==> src/rtl/bt656_stream_rx_if.sv <==
// Byte-stream input and decoded pixel/status output bundle of the BT.656 receiver.
// The master side feeds stream bytes; the slave side is the decoder.
interface bt656_stream_rx_if #(
    parameter int PIX_CNT_W  = 12,
    parameter int LINE_CNT_W = 11
);
    logic                  data_en_i;
    logic [7:0]            data_i;
    logic                  pix_valid_o;
    logic [15:0]           pix_data_o;
    logic                  pix_cr_o;
    logic                  sof_o;
    logic                  sav_o;
    logic                  eav_o;
    logic                  field_o;
    logic                  vblank_o;
    logic                  hblank_o;
    logic                  hdr_err_o;
    logic                  locked_o;
    logic [PIX_CNT_W-1:0]  line_pixels_o;
    logic [LINE_CNT_W-1:0] field_lines_o;

    modport master (
        output data_en_i, data_i,
        input  pix_valid_o, pix_data_o, pix_cr_o, sof_o, sav_o, eav_o,
               field_o, vblank_o, hblank_o, hdr_err_o, locked_o,
               line_pixels_o, field_lines_o
    );

    modport slave (
        input  data_en_i, data_i,
        output pix_valid_o, pix_data_o, pix_cr_o, sof_o, sav_o, eav_o,
               field_o, vblank_o, hblank_o, hdr_err_o, locked_o,
               line_pixels_o, field_lines_o
    );
endinterface

==> src/rtl/bt656_stream_rx.sv <==
// ITU-R BT.656 byte-stream decoder: timing-reference hunting, XY checking,
// {C,Y} pixel packing and line/field size measurement.
module bt656_stream_rx #(
    parameter int PIX_CNT_W  = 12,
    parameter int LINE_CNT_W = 11
) (
    input  logic                   clk,
    input  logic                   rstn,
    bt656_stream_rx_if.slave       bus
);

    typedef enum logic [2:0] {
        S_BLANK,
        S_ACTIVE,
        S_P1,
        S_P2,
        S_P3
    } state_t;

    state_t                state;
    logic                  phase;
    logic                  chroma_cr;
    logic                  prev_v;
    logic                  sof_pend;
    logic [7:0]            c_byte;
    logic [PIX_CNT_W-1:0]  pix_cnt;
    logic [LINE_CNT_W-1:0] line_cnt;

    logic xy_f, xy_v, xy_h, xy_ok;

    assign xy_f  = bus.data_i[6];
    assign xy_v  = bus.data_i[5];
    assign xy_h  = bus.data_i[4];
    assign xy_ok = bus.data_i[7]
                 && (bus.data_i[3] == (xy_v ^ xy_h))
                 && (bus.data_i[2] == (xy_f ^ xy_h))
                 && (bus.data_i[1] == (xy_f ^ xy_v))
                 && (bus.data_i[0] == (xy_f ^ xy_v ^ xy_h));

    // A header error also discards the partial line so a following EAV does not commit it.
    always_ff @(posedge clk) begin
        if (!rstn) begin
            state             <= S_BLANK;
            phase             <= 1'b0;
            chroma_cr         <= 1'b0;
            prev_v            <= 1'b1;
            sof_pend          <= 1'b0;
            c_byte            <= '0;
            pix_cnt           <= '0;
            line_cnt          <= '0;
            bus.pix_valid_o   <= 1'b0;
            bus.pix_data_o    <= '0;
            bus.pix_cr_o      <= 1'b0;
            bus.sof_o         <= 1'b0;
            bus.sav_o         <= 1'b0;
            bus.eav_o         <= 1'b0;
            bus.field_o       <= 1'b0;
            bus.vblank_o      <= 1'b0;
            bus.hblank_o      <= 1'b0;
            bus.hdr_err_o     <= 1'b0;
            bus.locked_o      <= 1'b0;
            bus.line_pixels_o <= '0;
            bus.field_lines_o <= '0;
        end else begin
            bus.pix_valid_o <= 1'b0;
            bus.sof_o       <= 1'b0;
            bus.sav_o       <= 1'b0;
            bus.eav_o       <= 1'b0;
            bus.hdr_err_o   <= 1'b0;

            if (bus.data_en_i) begin
                if (bus.data_i == 8'hFF) begin
                    state <= S_P1;
                end else begin
                    case (state)
                        S_BLANK: begin
                            state <= S_BLANK;
                        end

                        S_ACTIVE: begin
                            if (!phase) begin
                                c_byte <= bus.data_i;
                                phase  <= 1'b1;
                            end else begin
                                phase           <= 1'b0;
                                bus.pix_valid_o <= 1'b1;
                                bus.pix_data_o  <= {c_byte, bus.data_i};
                                bus.pix_cr_o    <= chroma_cr;
                                bus.sof_o       <= sof_pend;
                                sof_pend        <= 1'b0;
                                chroma_cr       <= ~chroma_cr;
                                if (pix_cnt != '1)
                                    pix_cnt <= pix_cnt + PIX_CNT_W'(1);
                            end
                        end

                        S_P1, S_P2: begin
                            if (bus.data_i == 8'h00) begin
                                state <= (state == S_P1) ? S_P2 : S_P3;
                            end else begin
                                state         <= S_BLANK;
                                bus.hdr_err_o <= 1'b1;
                                bus.locked_o  <= 1'b0;
                                pix_cnt       <= '0;
                            end
                        end

                        S_P3: begin
                            if (!xy_ok) begin
                                state         <= S_BLANK;
                                bus.hdr_err_o <= 1'b1;
                                bus.locked_o  <= 1'b0;
                                pix_cnt       <= '0;
                            end else begin
                                bus.field_o  <= xy_f;
                                bus.vblank_o <= xy_v;
                                bus.hblank_o <= xy_h;
                                if (xy_h) begin
                                    state        <= S_BLANK;
                                    bus.eav_o    <= 1'b1;
                                    bus.locked_o <= 1'b1;
                                    pix_cnt      <= '0;
                                    prev_v       <= xy_v;
                                    if (!xy_v && (pix_cnt != '0)) begin
                                        bus.line_pixels_o <= pix_cnt;
                                        line_cnt          <= line_cnt + LINE_CNT_W'(1);
                                    end
                                    if (xy_v && !prev_v) begin
                                        bus.field_lines_o <= line_cnt;
                                        line_cnt          <= '0;
                                    end
                                end else begin
                                    bus.sav_o <= 1'b1;
                                    if (!xy_v) begin
                                        state     <= S_ACTIVE;
                                        phase     <= 1'b0;
                                        chroma_cr <= 1'b0;
                                        pix_cnt   <= '0;
                                        sof_pend  <= prev_v;
                                    end else begin
                                        state <= S_BLANK;
                                    end
                                end
                            end
                        end

                        default: begin
                            state <= S_BLANK;
                        end
                    endcase
                end
            end
        end
    end

endmodule

==> src/flat_wrapper.sv <==
// flat-port wrapper written by rule: the top's interface ports become plain ports
module bt656_stream_rx_flat 
#(
    parameter int PIX_CNT_W  = 12,
    parameter int LINE_CNT_W = 11
)
  (clk, rstn, bus_data_en_i, bus_data_i, bus_pix_valid_o, bus_pix_data_o, bus_pix_cr_o, bus_sof_o, bus_sav_o, bus_eav_o, bus_field_o, bus_vblank_o, bus_hblank_o, bus_hdr_err_o, bus_locked_o, bus_line_pixels_o, bus_field_lines_o);
  bt656_stream_rx_if #(.PIX_CNT_W(PIX_CNT_W), .LINE_CNT_W(LINE_CNT_W)) bus_i ();
  input  logic clk;
  input  logic rstn;
  input wire logic [$bits(bus_i.data_en_i)-1:0] bus_data_en_i;
  input wire logic [$bits(bus_i.data_i)-1:0] bus_data_i;
  output wire logic [$bits(bus_i.pix_valid_o)-1:0] bus_pix_valid_o;
  output wire logic [$bits(bus_i.pix_data_o)-1:0] bus_pix_data_o;
  output wire logic [$bits(bus_i.pix_cr_o)-1:0] bus_pix_cr_o;
  output wire logic [$bits(bus_i.sof_o)-1:0] bus_sof_o;
  output wire logic [$bits(bus_i.sav_o)-1:0] bus_sav_o;
  output wire logic [$bits(bus_i.eav_o)-1:0] bus_eav_o;
  output wire logic [$bits(bus_i.field_o)-1:0] bus_field_o;
  output wire logic [$bits(bus_i.vblank_o)-1:0] bus_vblank_o;
  output wire logic [$bits(bus_i.hblank_o)-1:0] bus_hblank_o;
  output wire logic [$bits(bus_i.hdr_err_o)-1:0] bus_hdr_err_o;
  output wire logic [$bits(bus_i.locked_o)-1:0] bus_locked_o;
  output wire logic [$bits(bus_i.line_pixels_o)-1:0] bus_line_pixels_o;
  output wire logic [$bits(bus_i.field_lines_o)-1:0] bus_field_lines_o;
  assign bus_i.data_en_i = bus_data_en_i;
  assign bus_i.data_i = bus_data_i;
  assign bus_pix_valid_o = bus_i.pix_valid_o;
  assign bus_pix_data_o = bus_i.pix_data_o;
  assign bus_pix_cr_o = bus_i.pix_cr_o;
  assign bus_sof_o = bus_i.sof_o;
  assign bus_sav_o = bus_i.sav_o;
  assign bus_eav_o = bus_i.eav_o;
  assign bus_field_o = bus_i.field_o;
  assign bus_vblank_o = bus_i.vblank_o;
  assign bus_hblank_o = bus_i.hblank_o;
  assign bus_hdr_err_o = bus_i.hdr_err_o;
  assign bus_locked_o = bus_i.locked_o;
  assign bus_line_pixels_o = bus_i.line_pixels_o;
  assign bus_field_lines_o = bus_i.field_lines_o;
  bt656_stream_rx #(.PIX_CNT_W(PIX_CNT_W), .LINE_CNT_W(LINE_CNT_W)) u_core (.clk(clk), .rstn(rstn), .bus(bus_i));
endmodule
==> config.mk <==
export PLATFORM = asap7
export DESIGN_NAME = bt656_stream_rx_flat
export DESIGN_NICKNAME = d
export VERILOG_FILES = /design/src/rtl/bt656_stream_rx_if.sv /design/src/rtl/bt656_stream_rx.sv /design/src/flat_wrapper.sv
export SDC_FILE = /design/constraint.sdc
export NUM_CORES = 1
export LEC_CHECK = 0
export ABC_AREA = 0
export BUFFER_PORTS_ARGS = -buffer_cell BUFx2_ASAP7_75t_R
export CAP_MARGIN = 15
export CORE_MARGIN = 1.5
export CORE_UTILIZATION = 58
export CORNER = TC
export CTS_CLUSTER_SIZE = 20
export DETAILED_ROUTE_END_ITERATION = 10
export PLACE_DENSITY = 0.81
export SYNTH_ARGS = -nofsm -noshare
export SYNTH_HDL_FRONTEND = slang
export SYNTH_SLANG_ARGS = --single-unit
==> constraint.sdc <==
# times in ps, capacitances in fF
create_clock -name clk -period 481 [get_ports clk]
set_input_delay 24.05 -clock clk [delete_from_list [all_inputs] [get_ports clk]]
set_output_delay 24.05 -clock clk [all_outputs]
set_load 2 [all_outputs]
==> asap7_excerpts/config.mk <==
# From asap7/config.mk (excerpt)
# The design's config.mk overrides what is set with ?=.
export DONT_USE_CELLS          = *x1p*_ASAP7* *xp*_ASAP7*
export DONT_USE_CELLS          += SDF* ICG*
export MIN_ROUTING_LAYER       ?= M2
export MIN_CLK_ROUTING_LAYER   ?= M4
export MAX_ROUTING_LAYER       ?= M7
==> asap7_excerpts/tech.lef <==
# From asap7/lef/asap7_tech_1x_201209.lef (excerpt)
LAYER M1
  TYPE ROUTING ;
  DIRECTION VERTICAL ;
  PITCH 0.036 ;
  WIDTH 0.018 ;
END M1
LAYER M2
  TYPE ROUTING ;
  DIRECTION HORIZONTAL ;
  WIDTH 0.018 ;
  PITCH 0.045 0.036 ;
END M2
LAYER M3
  TYPE ROUTING ;
  DIRECTION VERTICAL ;
  PITCH 0.036 ;
  WIDTH 0.018 ;
END M3
LAYER M4
  TYPE ROUTING ;
  DIRECTION HORIZONTAL ;
  PITCH 0.048 ;
  WIDTH 0.024 ;
END M4
LAYER M5
  TYPE ROUTING ;
  DIRECTION VERTICAL ;
  PITCH 0.048 ;
  WIDTH 0.024 ;
END M5
LAYER M6
  TYPE ROUTING ;
  DIRECTION HORIZONTAL ;
  PITCH 0.064 ;
  WIDTH 0.032 ;
END M6
LAYER M7
  TYPE ROUTING ;
  DIRECTION VERTICAL ;
  PITCH 0.064 ;
  WIDTH 0.032 ;
  TYPE ROUTING ;
  DIRECTION VERTICAL ;
END M7
# From asap7/lef/asap7sc7p5t_28_R_1x_220121a.lef (excerpt)
SITE asap7sc7p5t
  CLASS CORE ;
  SIZE 0.054 BY 0.270 ;
END asap7sc7p5t
==> asap7_excerpts/setRC.tcl <==
# From asap7/setRC.tcl (excerpt)
# kohm/um and fF/um, for estimates until the routed wires are extracted.
set_layer_rc -layer M2 -resistance 4.62311E-02 -capacitance 1.84542E-01
set_layer_rc -layer M3 -resistance 3.63251E-02 -capacitance 1.53955E-01
set_layer_rc -layer M4 -resistance 2.03083E-02 -capacitance 1.89434E-01
set_layer_rc -layer M5 -resistance 1.93005E-02 -capacitance 1.71593E-01
set_layer_rc -layer M6 -resistance 1.18619E-02 -capacitance 1.76146E-01
set_layer_rc -layer M7 -resistance 1.25311E-02 -capacitance 1.47030E-01
set_wire_rc -signal -resistance 3.23151E-02 -capacitance 1.73323E-01
set_wire_rc -clock -resistance 5.13971E-02 -capacitance 1.44549E-01
==> asap7_excerpts/cells.lib <==
/* Parts of the Liberty data used for synthesis and timing (excerpt, values as in the source). It
   holds, for a selection of cell families, the type with the most total area after synthesis of the
   first run. It also covers part of the worst setup path after layout of the first run. Delay
   tables are given for some arcs of that path, cut to the rows and columns near its slews and
   loads. Where several tables fit an arc's edges, the slowest sets its delay; tables that set no
   delay on this path are left out. The other tables are samples, cut to their first index points.
   Units and nominal conditions, the same in each file, are given once. Other cells, attributes and
   tables are omitted. */
/* asap7/lib/NLDM/asap7sc7p5t_INVBUF_RVT_TT_nldm_220122.lib.gz */
library (asap7sc7p5t_INVBUF_RVT_TT_nldm_211120) {
  delay_model : table_lookup;
  capacitive_load_unit (1,ff);
  leakage_power_unit : "1pW";
  time_unit : "1ps";
  voltage_unit : "1V";
  nom_temperature : 25;
  nom_voltage : 0.7;
  operating_conditions (PVT_0P7V_25C) {
    process : 1;
    temperature : 25;
    voltage : 0.7;
  }
  cell (INVx1_ASAP7_75t_R) {
    area : 0.04374;
    leakage_power () {
      value : 51.1588;
    }
    pin (Y) {
      direction : output;
      function : "!A";
      max_capacitance : 46.08;
    }
    pin (A) {
      direction : input;
      capacitance : 0.619928;
    }
  }
}
/* asap7/lib/NLDM/asap7sc7p5t_OA_RVT_TT_nldm_211120.lib.gz */
library (asap7sc7p5t_OA_RVT_TT_nldm_211120) {
  lu_table_template (delay_template_7x7_x1) {
    variable_1 : input_net_transition;
    variable_2 : total_output_net_capacitance;
  }
  cell (OA211x2_ASAP7_75t_R) {
    area : 0.11664;
    leakage_power () {
      value : 158.446;
    }
    pin (Y) {
      direction : output;
      function : "(A1 * B * C) + (A2 * B * C)";
      max_capacitance : 92.16;
      timing () {
        related_pin : "B";
        timing_sense : positive_unate;
        timing_type : combinational;
        when : "(A1 * !A2 * C)";
        cell_fall (delay_template_7x7_x1) {
          index_1 ("5, 10, 20, 40");
          index_2 ("11.52, 23.04");
          values ( \
            "56.333, 75.9934", \
            "58.0509, 77.7119", \
            "61.4356, 81.1039", \
            "69.0769, 88.8361" \
          );
        }
      }
    }
    pin (A1) {
      direction : input;
      capacitance : 0.488092;
    }
    pin (A2) {
      direction : input;
      capacitance : 0.516908;
    }
    pin (B) {
      direction : input;
      capacitance : 0.393812;
    }
    pin (C) {
      direction : input;
      capacitance : 0.404454;
    }
  }
  cell (OA21x2_ASAP7_75t_R) {
    area : 0.10206;
    pin (Y) {
      direction : output;
      function : "(A1 * B) + (A2 * B)";
      max_capacitance : 92.16;
      timing () {
        related_pin : "A2";
        timing_sense : positive_unate;
        timing_type : combinational;
        cell_fall (delay_template_7x7_x1) {
          index_1 ("10, 20, 40");
          index_2 ("1.44, 2.88");
          values ( \
            "25.1128, 28.5773", \
            "28.2634, 31.7266", \
            "34.282, 37.7652" \
          );
        }
      }
    }
    pin (A1) {
      direction : input;
      capacitance : 0.554684;
    }
    pin (A2) {
      direction : input;
      capacitance : 0.584891;
    }
    pin (B) {
      direction : input;
      capacitance : 0.572654;
    }
  }
}
/* asap7/lib/NLDM/asap7sc7p5t_SEQ_RVT_TT_nldm_220123.lib */
library (asap7sc7p5t_SEQ_RVT_TT_nldm_220123) {
  lu_table_template (delay_template_7x7) {
    variable_1 : input_net_transition;
    variable_2 : total_output_net_capacitance;
  }
  power_lut_template (passive_power_template_7x1) {
    variable_1 : input_transition_time;
  }
  cell (DFFHQNx1_ASAP7_75t_R) {
    area : 0.2916;
    leakage_power () {
      value : 229.737;
    }
    pin (QN) {
      direction : output;
      function : "IQN";
      max_capacitance : 46.08;
      timing () {
        related_pin : "CLK";
        timing_sense : non_unate;
        timing_type : rising_edge;
        cell_fall (delay_template_7x7) {
          index_1 ("20, 40, 80");
          index_2 ("1.44, 2.88, 5.76");
          values ( \
            "55.6394, 63.9543, 76.3841", \
            "61.2689, 69.5821, 82.014", \
            "69.0054, 77.3232, 89.7627" \
          );
        }
      }
    }
    pin (CLK) {
      direction : input;
      capacitance : 0.474736;
      internal_power () {
        when : "(!D * !QN)";
        fall_power (passive_power_template_7x1) {
          index_1 ("5, 10, 20");
          values ( \
            "0.573837, 0.570405, 0.564506" \
          );
        }
      }
    }
    pin (D) {
      direction : input;
      capacitance : 0.558822;
    }
    ff (IQN,IQNN) {
      clocked_on : "CLK";
      next_state : "!D";
    }
  }
}
/* asap7/lib/NLDM/asap7sc7p5t_SIMPLE_RVT_TT_nldm_211120.lib.gz */
library (asap7sc7p5t_SIMPLE_RVT_TT_nldm_211120) {
  lu_table_template (delay_template_7x7_x1) {
    variable_1 : input_net_transition;
    variable_2 : total_output_net_capacitance;
  }
  cell (AND5x1_ASAP7_75t_R) {
    area : 0.11664;
    pin (Y) {
      direction : output;
      function : "(A * B * C * D * E)";
      max_capacitance : 368.64;
      timing () {
        related_pin : "E";
        timing_sense : positive_unate;
        timing_type : combinational;
        cell_fall (delay_template_7x7_x1) {
          index_1 ("80, 160, 320");
          index_2 ("5.76, 11.52, 23.04");
          values ( \
            "63.3427, 82.2868, 119.781", \
            "79.0176, 98.0081, 135.613", \
            "100.798, 119.846, 157.386" \
          );
        }
      }
    }
    pin (A) {
      direction : input;
      capacitance : 0.515454;
    }
    pin (B) {
      direction : input;
      capacitance : 0.467662;
    }
    pin (C) {
      direction : input;
      capacitance : 0.466734;
    }
    pin (D) {
      direction : input;
      capacitance : 0.468173;
    }
    pin (E) {
      direction : input;
      capacitance : 0.505024;
    }
  }
  cell (NAND2x1_ASAP7_75t_R) {
    area : 0.08748;
    leakage_power () {
      value : 91.2355;
    }
    pin (Y) {
      direction : output;
      function : "(!A) + (!B)";
      max_capacitance : 46.08;
    }
    pin (A) {
      direction : input;
      capacitance : 0.990183;
    }
    pin (B) {
      direction : input;
      capacitance : 0.990331;
    }
  }
  cell (OR3x1_ASAP7_75t_R) {
    area : 0.08748;
    pin (Y) {
      direction : output;
      function : "(A) + (B) + (C)";
      max_capacitance : 46.08;
      timing () {
        related_pin : "C";
        timing_sense : positive_unate;
        timing_type : combinational;
        cell_fall (delay_template_7x7_x1) {
          index_1 ("20, 40, 80, 160");
          index_2 ("1.44, 2.88, 5.76");
          values ( \
            "34.7543, 40.6799, 50.9759", \
            "38.4776, 44.4442, 54.7112", \
            "43.9123, 50.0861, 60.5315", \
            "51.9898, 58.5046, 69.3361" \
          );
        }
      }
    }
    pin (A) {
      direction : input;
      capacitance : 0.591509;
    }
    pin (B) {
      direction : input;
      capacitance : 0.553062;
    }
    pin (C) {
      direction : input;
      capacitance : 0.553348;
    }
  }
  cell (OR4x1_ASAP7_75t_R) {
    area : 0.10206;
    pin (Y) {
      direction : output;
      function : "(A) + (B) + (C) + (D)";
      max_capacitance : 46.08;
      timing () {
        related_pin : "D";
        timing_sense : positive_unate;
        timing_type : combinational;
        cell_fall (delay_template_7x7_x1) {
          index_1 ("10, 20, 40");
          index_2 ("0.72, 1.44, 2.88, 5.76");
          values ( \
            "37.6846, 41.7428, 48.3407, 59.393", \
            "39.549, 43.6281, 50.2253, 61.2706", \
            "42.9612, 47.0284, 53.5922, 64.6341" \
          );
        }
      }
    }
    pin (A) {
      direction : input;
      capacitance : 0.596175;
    }
    pin (B) {
      direction : input;
      capacitance : 0.551855;
    }
    pin (C) {
      direction : input;
      capacitance : 0.547777;
    }
    pin (D) {
      direction : input;
      capacitance : 0.567232;
    }
  }
}
# Yosys cells after proc, flatten, opt, wreduce, memory -nomap -nowiden
# Cells that the tools add are included.
[classes] reduce_logical=31 n_bitwise=12 eq_ne=19 add_sub_neg=2 muxes=38
[ops] operator="two-way mux 12 bit" count=6
[ops] operator="one-hot mux 12 bit (3 select lines)" count=1
[ops] operator="AND reduction 6 bit" count=4
[ops] operator="two-way mux 11 bit" count=2
[ops] operator="two-way mux 1 bit" count=18
[ops] operator="two-way mux 3 bit" count=5
[ops] operator="AND reduction 7 bit" count=2
[ops] operator="adder 12 x 1 -> 12 bit (second input constant)" count=1
[ops] operator="inequality test 12 bit (second input constant)" count=1
[ops] operator="AND reduction 4 bit" count=3
[ops] operator="nonzero test 12 bit" count=1
[ops] operator="adder 11 x 1 -> 11 bit (second input constant)" count=1
[ops] operator="one-hot mux 1 bit (2 select lines)" count=5
[ops] operator="AND reduction 5 bit" count=2
[ops] operator="OR reduction 5 bit" count=2
[ops] operator="one-hot mux 3 bit (3 select lines)" count=1
[ops] operator="equality test 8 bit (second input constant)" count=1
[ops] operator="logical NOT 8 bit" count=1
[ops] operator="inequality test 2 x 1 -> 1 bit (second input constant)" count=4
[ops] operator="NOT 1 bit" count=8
[ops] operator="equality test 3 x 2 -> 1 bit (second input constant)" count=2
[ops] operator="logical AND 1 bit" count=6
[ops] operator="inequality test 2 bit (second input constant)" count=3
[ops] operator="nonzero test 2 bit" count=3
[ops] operator="other kinds (12)" count=19
[totals] wordCells=123 reg_bits=87 output_inout_bits=49 input_bits=11

# Depth between registers and ports, before layout
# Gate-level depths: netlist of the first run.
[logic_depth] ltp_word=9 ltp_mapped=12 ltp_nobuf=8

# Worst setup path before layout of the first run
# OpenSTA, ideal clock, no wires.
[synth_path] path_type="register to register" start="reg u_core.pix_cnt[0]" end="reg u_core.pix_cnt[2]" synth_period_minus_slack_ps=426.3 arrival_ps=406.4 setup_time_ps=19.9 setup_slack_ps=54.7 n_path_buf=1 path_stages_with_launch=10 path_cell_list="DFFHQNx1 OR3x1 OR4x1 OR3x1 OR3x1 OR4x1 OA211x2 BUFx3 NOR2x1 OA31x2"
[synth_between] elab_chain_cells=4 elab_cells_between_ends=7 cone_classes="add/sub (1); eq/ne (2); mux (3); reduce/logical (1)"
[synth_rtl] item="start, declared" line_no="bt656_stream_rx.sv:26" source="logic [PIX_CNT_W-1:0] pix_cnt;"
[synth_rtl] item="start signal, assigned" line_no="bt656_stream_rx.sv:93" source="pix_cnt <= pix_cnt + PIX_CNT_W'(1);"
[synth_rtl] item="adder 12 x 1 -> 12 bit" line_no="bt656_stream_rx.sv:93"
[synth_rtl] item="two-way mux 12 bit" line_no="bt656_stream_rx.sv:92" source="if (pix_cnt != '1)"
[synth_rtl] item="two-way mux 12 bit" line_no="bt656_stream_rx.sv:81" source="if (!phase) begin"
[synth_rtl] item="one-hot mux 12 bit (3 select lines)" line_no="bt656_stream_rx.sv:75" source="case (state)"
# Several ways; a longest one is shown, not always the timed one. The select of a mux whose other input is x is not followed.
# A chain may end at the register's enable or synchronous reset.

# Worst setup path after layout of the first run
[layout_path] start="reg u_core.pix_cnt[2]" end="reg u_core.pix_cnt[9]"
# Same word-level chain as after synthesis.

# Use of the excerpt's cells after synthesis of the first run
[synth_cell_usage] cell_type="DFFHQNx1" count=87 area_um2=25.369
[synth_cell_usage] cell_type="OA211x2" count=59 area_um2=6.882
[synth_cell_usage] cell_type="NAND2x1" count=53 area_um2=4.636
[synth_cell_usage] cell_type="INVx1" count=94 area_um2=4.112
[synth_cell_usage] cell_type="OR3x1" count=34 area_um2=2.974
[synth_cell_usage] cell_type="OA21x2" count=19 area_um2=1.939
[synth_cell_usage] cell_type="OR4x1" count=12 area_um2=1.225
[synth_cell_usage] cell_type="AND5x1" count=9 area_um2=1.050
[synth_cell_usage] cell_type="other types (18)" count=133 area_um2=13.035
[synth_cell_usage] cell_type="total" count=500 area_um2=61.221

# Slew, load and delay along the final worst setup path of the first run
# With extracted wires. A load is pins plus wire; the timer also models wire resistance, so a delay can differ from the table's value at that load.
[layout_path_start] path_type="register to register" launch_clk_at_ps=65.5
[layout_path_arcs] cell_type="DFFHQNx1" pins="CLK -> QN" edges="rise -> fall" input_wire_delay_ps=0.0 input_slew_ps=39.9 load_fF=3.85 cell_delay_ps=73.6 out_arrival_ps=139.1
[layout_path_arcs] cell_type="OR3x1" pins="C -> Y" edges="fall -> fall" input_wire_delay_ps=0.3 input_slew_ps=42.6 load_fF=2.31 cell_delay_ps=42.4 out_arrival_ps=181.8
[layout_path_arcs] cell_type="OR4x1" pins="D -> Y" edges="fall -> fall" input_wire_delay_ps=0.1 input_slew_ps=23.5 load_fF=3.72 cell_delay_ps=53.8 out_arrival_ps=235.7
[layout_path_arcs] cell_type="OR3x1" pins="C -> Y" edges="fall -> fall" input_wire_delay_ps=0.3 input_slew_ps=36.3 load_fF=3.43 cell_delay_ps=45.6 out_arrival_ps=281.6
[layout_path_arcs] cell_type="OR3x1" pins="C -> Y" edges="fall -> fall" input_wire_delay_ps=0.3 input_slew_ps=31.5 load_fF=4.41 cell_delay_ps=48.2 out_arrival_ps=330.0
[layout_path_arcs] cell_type="OR4x1" pins="D -> Y" edges="fall -> fall" input_wire_delay_ps=0.1 input_slew_ps=38.4 load_fF=0.45 cell_delay_ps=41.2 out_arrival_ps=371.3
[layout_path_arcs] cell_type="OA211x2" pins="B -> Y" edges="fall -> fall" input_wire_delay_ps=0.0 input_slew_ps=12.7 load_fF=20.20 cell_delay_ps=71.6 out_arrival_ps=443.0
[layout_path_arcs] cell_type="AND5x1" pins="E -> Y" edges="fall -> fall" input_wire_delay_ps=2.3 input_slew_ps=84.1 load_fF=0.74 cell_delay_ps=47.6 out_arrival_ps=492.9
[layout_path_arcs] cell_type="OA21x2" pins="A2 -> Y" edges="fall -> fall" input_wire_delay_ps=0.1 input_slew_ps=10.4 load_fF=0.82 cell_delay_ps=23.7 out_arrival_ps=516.7
[layout_capture] arrival_ps=516.7 t_required_ps=545.7 setup_slack_ps=29.0

==> results.json, run 1 <==
{
  "outcome": "finished clean",
  "hp-start": "bus_data_i[7]",
  "preCtsSetupSlack_ps": 38.28,
  "required_ps": 546,
  "grt_setup_unrepaired": "no",
  "p_per_area_mw_per_mm2": 5337,
  "relSlewSlack_pct": 17.49,
  "grt_first_pass_wirelength_um": 1854,
  "clkLatencyLatePin_ps": 66,
  "ant_nets": 0,
  "setup_viol": 0,
  "synth-seq-cells": 87,
  "drv_cap": 0,
  "min_period_ps": 452.0,
  "max_freq_ghz": 2.212,
  "drc": 0,
  "skew_ps": 6.447,
  "dp_hpwl_um": 766.3,
  "numCtsBuffers": 9,
  "dr.pass1.iters": 4,
  "start_util_pct": 59.73,
  "rrSetupSlack_ps": 29,
  "die-area_um2": 176.2,
  "final.period_utilization_pct": 93.97,
  "grtUsageTotal_pct": 7.676,
  "cts_tree": "built",
  "worstSetupPathType": "reg -> reg",
  "register_area_um2": 25.37,
  "irDropWorstVdd_mv": 2.384,
  "wl_per_cell_um": 1.757,
  "path_common_cell": "OR3x1",
  "root_buffer": "BUFx2",
  "dr.first_iter.drc_count": 120,
  "highest_layer": "M5",
  "drive_gt1_share_pct": 34.41,
  "rows": 37,
  "yosys-top-cells-count": "INVx1, DFFHQNx1, OA211x2",
  "synthArstFlopShare_pct": 0,
  "die_height_um": 13.27,
  "cts_setup_buffers": 0,
  "diodes": 0,
  "placed_area_um2": 65.44,
  "r2r-end": "u_core.pix_cnt[9]",
  "die_x_um": 13.27,
  "io_buffers": 59,
  "grt_pass1_vias": 4060,
  "whs_path_depth": 3,
  "synth.distinct_cells": 26,
  "yosysWarnings": 1,
  "critPathSlowestCell": "DFFHQNx1",
  "fill_cells": 554,
  "synth_flop_cell": "DFFHQNx1",
  "synth_fp_nets": 511,
  "gp_congestion": 0.5299,
  "viasPerCell": 7.032,
  "max_stage_delay_ps": 74,
  "whs_ps": 8.652,
  "synth_area_um2": 61.22,
  "min_to": "u_core.c_byte[7]",
  "synthTopCellsByArea": "DFFHQNx1, OA211x2, NAND2x1, INVx1, OR3x1",
  "maxSlewViolCount": 0,
  "p_leak_nw": 65.18,
  "multi_input_area_um2": 29.06,
  "wl_m2_um": 422,
  "worst-r2r-cell-count": 8,
  "avgSynthCellArea_um2": 0.1224,
  "hp-class": "in -> reg",
  "fin_tns_setup_ps": 0,
  "num_vias": 4423,
  "layout.nets": 561,
  "yosysMostFrequentCell": "INVx1",
  "grt_max_degree": 75,
  "synth_top_area_share_pct": 41.44,
  "cp_cell_sequence": "OR3x1 -> OR4x1 -> OR3x1 -> OR3x1 -> OR4x1 -> OA211x2 -> AND5x1 -> OA21x2",
  "path_clk_slew_ps": 40,
  "clockBufferDepth": 2,
  "fp.coreArea_um2": 102.5,
  "final_util_pct": 65.95,
  "htree_levels": 3,
  "worstSetupEndpointType": "flop",
  "yosysSeqAreaShare_pct": 41.44,
  "wl_m4_um": 113,
  "routed-wl-m3_um": 535,
  "tightest_slew_ps": 264.0,
  "cp.arrival_ps": 517,
  "io_pins": 60,
  "postLayoutCellArea_um2": 67.59,
  "syn2layout_area_growth_pct": 10.41,
  "cts.sinks": 87,
  "rr_startpoint": "u_core.pix_cnt[2]",
  "overflow": 0,
  "hold_viol": 0,
  "drt-total-wl_um": 1105,
  "cp-start-kind": "flop",
  "postSynthCellCount": 500,
  "worst_slack_ps": 28.98,
  "netlist.top_cell.by_area": "DFFHQNx1",
  "cp_max_fo": 22
}
-- kinds of logic (layout without fill, tap and decap cells) --
family	Yosys count	in the layout	synth area share, %
AND/OR/NAND/NOR	160	160	23.98
flip-flops	87	87	41.44
AO/OA/AOI/OAI	118	118	21.91
XOR/XNOR	6	6	1.572
buffers and inverters	129	184	11.10
-- per-stage QoR --
| stage | instances | power [mW] |
|---|---|---|
| floorplan | 500 | 0.2521 |
| global placement | 603 | 0.2547 |
| detailed placement | 603 | 0.2552 |
| CTS | 628 | 0.3611 |
| global route | 629 | 0.3698 |
| finish | 629 | 0.3607 |
-- placed cells by master, fill, tap and decap left out, types with 2 or more instances in the layout --
cell / netlist / routed
OAI21x1: 15 / 15
AO21x1: 10 / 10
OR5x1: 4 / 4
OR2x2: 8 / 8
BUFx2: 32 / 81
BUFx10: 0 / 2
OR3x1: 34 / 34
DFFHQNx1: 87 / 87
OA21x2: 19 / 19
BUFx3: 1 / 5
XNOR2x2: 5 / 5
AND2x2: 8 / 8
NAND2x1: 53 / 53
AND4x1: 9 / 9
NOR2x1: 9 / 9
OR4x1: 12 / 12
INVx1: 94 / 94
AND3x1: 14 / 14
AOI211x1: 2 / 2
OA211x2: 59 / 59
AND5x1: 9 / 9
INVx3: 0 / 2
AOI21x1: 11 / 11
-- worst max-delay path: cells and delay by family, from the launching register on --
family          cells  cell delay, ps
flops               1              74
simple gates        6             279
compound gates      2              95
-- report_power, final --
group          switching [mW]  internal (mW)  leakage, nW
Sequential            0.00193          0.215         19.1
Clock                  0.0699         0.0439         1.59
Combinational          0.0186         0.0115         44.5
-- flip-flops by register name (all words and copies together), names as in the netlist, 3 cells and up --
register                  flops
u_core.bus.field_lines_o     11
u_core.bus.line_pixels_o     12
u_core.c_byte                 8
u_core.bus.pix_data_o        16
u_core.pix_cnt               12
u_core.line_cnt              11
u_core.state                  3
-- repair_timing --
action                                 CTS  global route
gates resized for setup                  0             0
hold buffers                             9             1
endpoints found under the hold margin    9             1
-- final cells by class --
type / count / area share [%]
repair buffers: 74 / 8.089
clock inverters: 2 / 0.2157
multi-input cells: 284 / 42.99
inverters: 94 / 6.083
clock buffers: 14 / 1.898
well taps: 74 / 3.192
flip-flops and latches: 87 / 37.53
-- worst max-delay path by stage --
stage | end | cells after the start | start | slack (ps)
final | u_core.pix_cnt[9] | 8 | u_core.pix_cnt[2] | 29
after global routing | u_core.pix_cnt[0] | 8 | u_core.pix_cnt[2] | 20
after CTS | u_core.pix_cnt[9] | 8 | u_core.pix_cnt[2] | 32
after detailed placement | u_core.pix_cnt[9] | 8 | u_core.pix_cnt[2] | 38
after global placement | u_core.pix_cnt[0] | 8 | u_core.pix_cnt[2] | 44
after floorplan | u_core.pix_cnt[2] | 9 | u_core.pix_cnt[0] | 55
-- layer usage --
metal	vias up	track usage, %
M1	1785	-
M2	2334	17.35
M3	261	14.75
M4	43	3.061
M5	0	2.370
M6	0	0
M7	-	0
Power figures use the tool's default switching activity.
==> run 2: changes to the inputs <==
ABC_AREA = 1   (was 0)
CORE_UTILIZATION = 59   (was 58)
CTS_CLUSTER_SIZE = 30   (was 20)
PLACE_DENSITY = 0.82   (was 0.81)
==> run 2 against run 1 <==
- final cell count grew 13%
- synthesized area grew 15%
- power grew 11%
- critical path type unchanged
- highest routed layer unchanged
==> results.json, run 2 <==
{
  "synth.distinct_cells": 34,
  "clockBufferDepth": 2,
  "num_vias": 4709,
  "grtUsageTotal_pct": 7.866,
  "hold_viol": 0,
  "root_buffer": "BUFx4",
  "finalPower_mw": 0.4000,
  "skew_ps": 4.240,
  "final_util_pct": 67.23,
  "avgSynthCellArea_um2": 0.1219,
  "synth_top_area_share_pct": 36.08,
  "start_util_pct": 61.53,
  "clkPwrFrac_pct": 35.0,
  "dr.pass1.iters": 3,
  "grt_first_pass_wirelength_um": 2036,
  "synthArstFlopShare_pct": 0,
  "gp_congestion": 0.5175,
  "p_switching_mw": 0.1047,
  "layout.nets": 639,
  "worstSetupPathType": "reg -> reg",
  "io_pins": 60,
  "wl_per_cell_um": 1.689,
  "drv_cap": 0,
  "synth_area_um2": 70.32,
  "yosysWarnings": 1,
  "cp.arrival_ps": 431,
  "final.period_utilization_pct": 79.40,
  "die_x_um": 13.92,
  "viasPerCell": 6.623,
  "m3_usage_pct": 16.07,
  "intPower_mw": 0.2952,
  "top_register": "u_core.bus.pix_data_o",
  "relSlewSlack_pct": 44.65,
  "cp_max_fo": 12,
  "diodes": 0,
  "numCtsBuffers": 9,
  "die_height_um": 13.92,
  "layout_common_cells": "INVx1, DFFHQNx1, NAND2x1",
  "dp_hpwl_um": 888.9,
  "postSynthCellCount": 577,
  "cts.sinks": 87,
  "path_clk_slew_ps": 28,
  "layout_commonest_cell": "INVx1",
  "fin_tns_setup_ps": 0,
  "yosysSeqAreaShare_pct": 36.08,
  "synth_fp_nets": 588,
  "top_regs": "u_core.bus.pix_data_o: 16 flops, u_core.bus.line_pixels_o: 12 flops, u_core.pix_cnt: 12 flops",
  "combPwrFrac_pct": 10.5,
  "cp-start-kind": "flop",
  "drive_gt1_share_pct": 26.38,
  "switching_share_pct": 26.18,
  "grt_setup_unrepaired": "no",
  "syn2layout_area_growth_pct": 9.269,
  "required_ps": 530,
  "tightest_slew_ps": 177.1,
  "setup_viol": 0,
  "synth-seq-cells": 87,
  "irDropWorstVdd_mv": 2.968,
  "fp.coreArea_um2": 114.3,
  "synth_flop_cell": "DFFHQNx1",
  "cts_setup_buffers": 0,
  "maxSlewViolCount": 0,
  "die-area_um2": 193.7,
  "use_m2_pct": 17.01,
  "yosys-top-cells-count": "INVx1, DFFHQNx1, NAND2x1",
  "overflow": 0,
  "worstSetupEndpointType": "flop",
  "fill_cells": 645,
  "p_per_area_mw_per_mm2": 5205,
  "cts_resized": 0,
  "dr.first_iter.drc_count": 110,
  "clkLatencyLatePin_ps": 66,
  "htree_levels": 3,
  "power_frac_seq_pct": 54.6,
  "cts_tree": "built",
  "netlist.top_cell.by_area": "DFFHQNx1",
  "busiest_layer": "M2",
  "hp-class": "in -> reg",
  "io_buffers": 59,
  "drc": 0,
  "grt_max_degree": 43,
  "cts_hold_buf": 2,
  "grt_pass1_vias": 4484,
  "max_freq_ghz": 2.619,
  "m4_usage_pct": 2.459,
  "p_leak_nw": 71.34,
  "synthTopCellsByArea": "DFFHQNx1, NAND2x1, AOI21x1, INVx1, OAI21x1",
  "min_period_ps": 381.9,
  "largest_register_ffs": 16,
  "rows": 39,
  "drt-total-wl_um": 1201,
  "outcome": "finished clean",
  "ant_nets": 0,
  "yosysMostFrequentCell": "INVx1"
}
run 2: power by group through the flow:
stage,registers (mW),clock network (mW),logic [mW]
4_1_cts,0.218,0.141,0.0419
3_3_place_gp,0.228,0,0.0411
5_1_grt,0.218,0.148,0.0440
2_1_floorplan,0.227,0,0.0377
3_5_place_dp,0.228,0,0.0416
6_report,0.218,0.140,0.0418
run 2: kinds of logic (layout without fill, tap and decap cells):
family,count (synthesis),count (layout),synth area share (%)
and+or+nand+nor,190,190,26.48
buffers and inverters,134,190,10.53
AOI/OAI and AO/OA,155,155,24.32
DFF,87,87,36.08
xor gates and xnor gates,11,11,2.592
run 2: path summary, 6_finish.rpt:
check | cells after the start | endpoint | start | slack, ps
max | 10 | u_core.pix_cnt[2] | u_core.state[2] | 99
min | 4 | u_core.c_byte[7] | bus_data_i[7] | 3
max reg2reg | 10 | u_core.pix_cnt[2] | u_core.state[2] | 99
min reg2reg | 1 | u_core.c_byte[2] | u_core.c_byte[2] | 54
run 2: routing by layer:
layer,wire length (µm),up-vias
M7,0,-
M6,0,0
M5,32,0
M4,107,45
M3,603,231
M2,458,2509
M1,-,1924
run 2: stage by stage:
step | cells | hold WS (ps) | cell area [µm²] | setup WS [ps]
after CTS | 711 | 4.503 | 76.84 | 98.14
after detailed placement | 693 | 53.98 | 74.82 | 105.3
final | 711 | 3.401 | 76.84 | 99.11
after floorplan | 577 | 42.40 | 70.32 | 155.0
after global placement | 693 | 55.09 | 74.82 | 110.2
after global routing | 711 | 3.365 | 76.84 | 76.70
run 2: cell type report:
| cell class | instances | area, µm² | area share (%) |
|---|---|---|---|
| flip-flops and latches | 87 | 25.37 | 33.02 |
| well taps | 78 | 2.274 | 2.960 |
| multi-input cells | 356 | 37.54 | 48.86 |
| repair buffers | 67 | 4.972 | 6.471 |
| clock buffers | 13 | 1.604 | 2.087 |
| clock inverters | 3 | 0.2624 | 0.3416 |
| inverters | 107 | 4.811 | 6.262 |
run 2: worst max-delay path, cell delays in order (launching register included):
cell and delay [ps]:
DFFHQNx1 57, INVx1 21, AND3x1 61, NOR2x1 60, INVx1 34, NAND2x1 17, AOI21x1 19, OAI21x1 20
NOR2x2 40, NAND2x1 19, AOI21x1 14
==> run 3: changes to the inputs <==
CORE_UTILIZATION = 54   (was 59)
PLACE_DENSITY = 0.79   (was 0.82)
clock period = 310 ps   (was 481 ps; I/O delays follow)
==> run 3 against run 2 <==
- maximum frequency rose by 28%
- sequential share of layout area fell by 1.1 points
- sequential cell count did not move
- sequential power rose by 56%
- clock power rose by 37%
- critical path type unchanged
- highest routed layer unchanged
==> results.json, run 3 (synthesis gave the netlist of run 2 again) <==
{
  "outcome": "finished clean",
  "max_freq_ghz": 3.351,
  "cp_cell_sequence": "NOR3x2 -> NAND3x2 -> NOR3x2 -> NAND3x2 -> NOR3x2 -> BUFx4f -> OAI21x1 -> AOI21x1",
  "num_vias": 4792,
  "cp.arrival_ps": 358,
  "fill_cells": 684,
  "io_pins": 60,
  "tightest_slew_ps": 157.9,
  "whs_ps": 6.343,
  "clkLatencyLatePin_ps": 66,
  "die-area_um2": 207.7,
  "htree_levels": 3,
  "final.period_utilization_pct": 96.28,
  "min_period_ps": 298.5,
  "cp_max_fo": 12,
  "wl_per_cell_um": 1.686,
  "hold_viol": 0,
  "die_x_um": 14.41,
  "hp-class": "in -> reg",
  "top_register": "u_core.bus.pix_data_o",
  "dr.first_iter.drc_count": 60,
  "grtUsageTotal_pct": 7.429,
  "dr.pass1.iters": 3,
  "syn2layout_area_growth_pct": 13.08,
  "gp_congestion": 0.5125,
  "rows": 41,
  "io_buffers": 59,
  "critPathSlowestCell": "DFFHQNx1",
  "layout_commonest_cell": "INVx1",
  "drt-total-wl_um": 1239,
  "clockBufferDepth": 2,
  "numCtsBuffers": 9,
  "setup_viol": 0,
  "worstSetupEndpointType": "flop",
  "path_common_cell": "NOR3x2",
  "grt_pass1_vias": 4527,
  "p_per_area_mw_per_mm2": 7563,
  "top_regs": "u_core.bus.pix_data_o: 16 flops, u_core.bus.line_pixels_o: 12 flops, u_core.pix_cnt: 12 flops",
  "maxSlewViolCount": 0,
  "multi_input_area_um2": 38.33,
  "start_util_pct": 55.75,
  "overflow": 0,
  "grt_first_pass_wirelength_um": 2058,
  "root_buffer": "BUFx4",
  "cp-start-kind": "flop",
  "required_ps": 369,
  "die_height_um": 14.41,
  "skew_ps": 4.648,
  "worstSetupPathType": "reg -> reg",
  "cts.sinks": 87,
  "ant_nets": 0,
  "largest_register_ffs": 16,
  "drv_cap": 0,
  "final_util_pct": 63.04,
  "max_stage_delay_ps": 71,
  "drc": 0,
  "cts_tree": "built",
  "grt_max_degree": 42,
  "irDropWorstVdd_mv": 2.295,
  "register_area_um2": 25.40,
  "viasPerCell": 6.520,
  "path_clk_slew_ps": 27,
  "critPathBufInv": 1,
  "path_delay_family": "simple AND/OR/NAND/NOR gates",
  "layout.nets": 659,
  "diodes": 0,
  "drive_gt1_share_pct": 29.86,
  "dp_hpwl_um": 906.7,
  "p_leak_nw": 75.63,
  "layout_common_cells": "INVx1, DFFHQNx1, NAND2x1",
  "fp.coreArea_um2": 126.1,
  "relSlewSlack_pct": 50.65
}
## run 3: changes by cell type in the layout (fill, tap and decap cells not counted), moves of 3 or more
cell | before | now
BUFx3 | 6 | 13
BUFx4f | 0 | 3
BUFx6f | 0 | 5
BUFx2 | 62 | 67
## run 3: cell type report
type	count	share of cell area (%)
multi-input combinational	357	48.20
tap	82	3.007
clock buffer	12	1.540
sequential	87	31.94
clock inverter	4	0.4400
inverter	107	6.069
timing repair buffer	86	8.801
## run 3: per-stage QoR
step	total power [mW]	setup TNS [ps]	instance area (µm²)	setup WS (ps)	std cells
6_report	0.6014	0	79.52	11.54	735
5_1_grt	0.6162	-3.480	79.52	-1.450	735
4_1_cts	0.6011	0	78.89	2.079	731
3_5_place_dp	0.4197	0	76.79	1.486	708
3_3_place_gp	0.4188	0	76.79	10.40	708
2_1_floorplan	0.4115	0	70.86	2.253	577
## run 3: worst register-to-register path: cells and delay by family, from the launching register on
family / cells / stage delay [ps]
buffers and inverters: 1 / 37
and+or+nand+nor: 5 / 147
DFF: 1 / 71
AOI/OAI and AO/OA: 2 / 39
## run 3: final timing paths
| path | startpoint | end | slack [ps] | depth (start not counted) |
|---|---|---|---|---|
| max reg2reg | u_core.pix_cnt[2] | u_core.pix_cnt[9] | 12 | 8 |
| min reg2reg | u_core.prev_v | u_core.prev_v | 54 | 1 |
| max | u_core.pix_cnt[2] | u_core.pix_cnt[9] | 12 | 8 |
| min | bus_data_i[6] | u_core.bus.field_o | 6 | 3 |
## run 3: power by group
| part | internal, mW | switching (mW) | total [mW] |
|---|---|---|---|
| Clock | 0.0740 | 0.118 | 0.192 |
| Combinational | 0.0261 | 0.0446 | 0.0708 |
| Sequential | 0.335 | 0.00327 | 0.339 |
## run 3: metal layers
metal	wire (µm)	global-route usage, %	vias to the layer above
M7	0	0	-
M4	88	2.169	48
M2	497	16.12	2581
M5	32	2.466	0
M3	620	15.36	200
M1	-	-	1963
M6	0	0	0
## run 3: timing repair
action,in CTS,in global routing
setup buffers,0,3
pin swaps,1,1
hold buffers,7,0
endpoints found under the hold margin,6,0
endpoints found under the setup margin,6,12
gates resized for setup,1,8
gates cloned,0,1
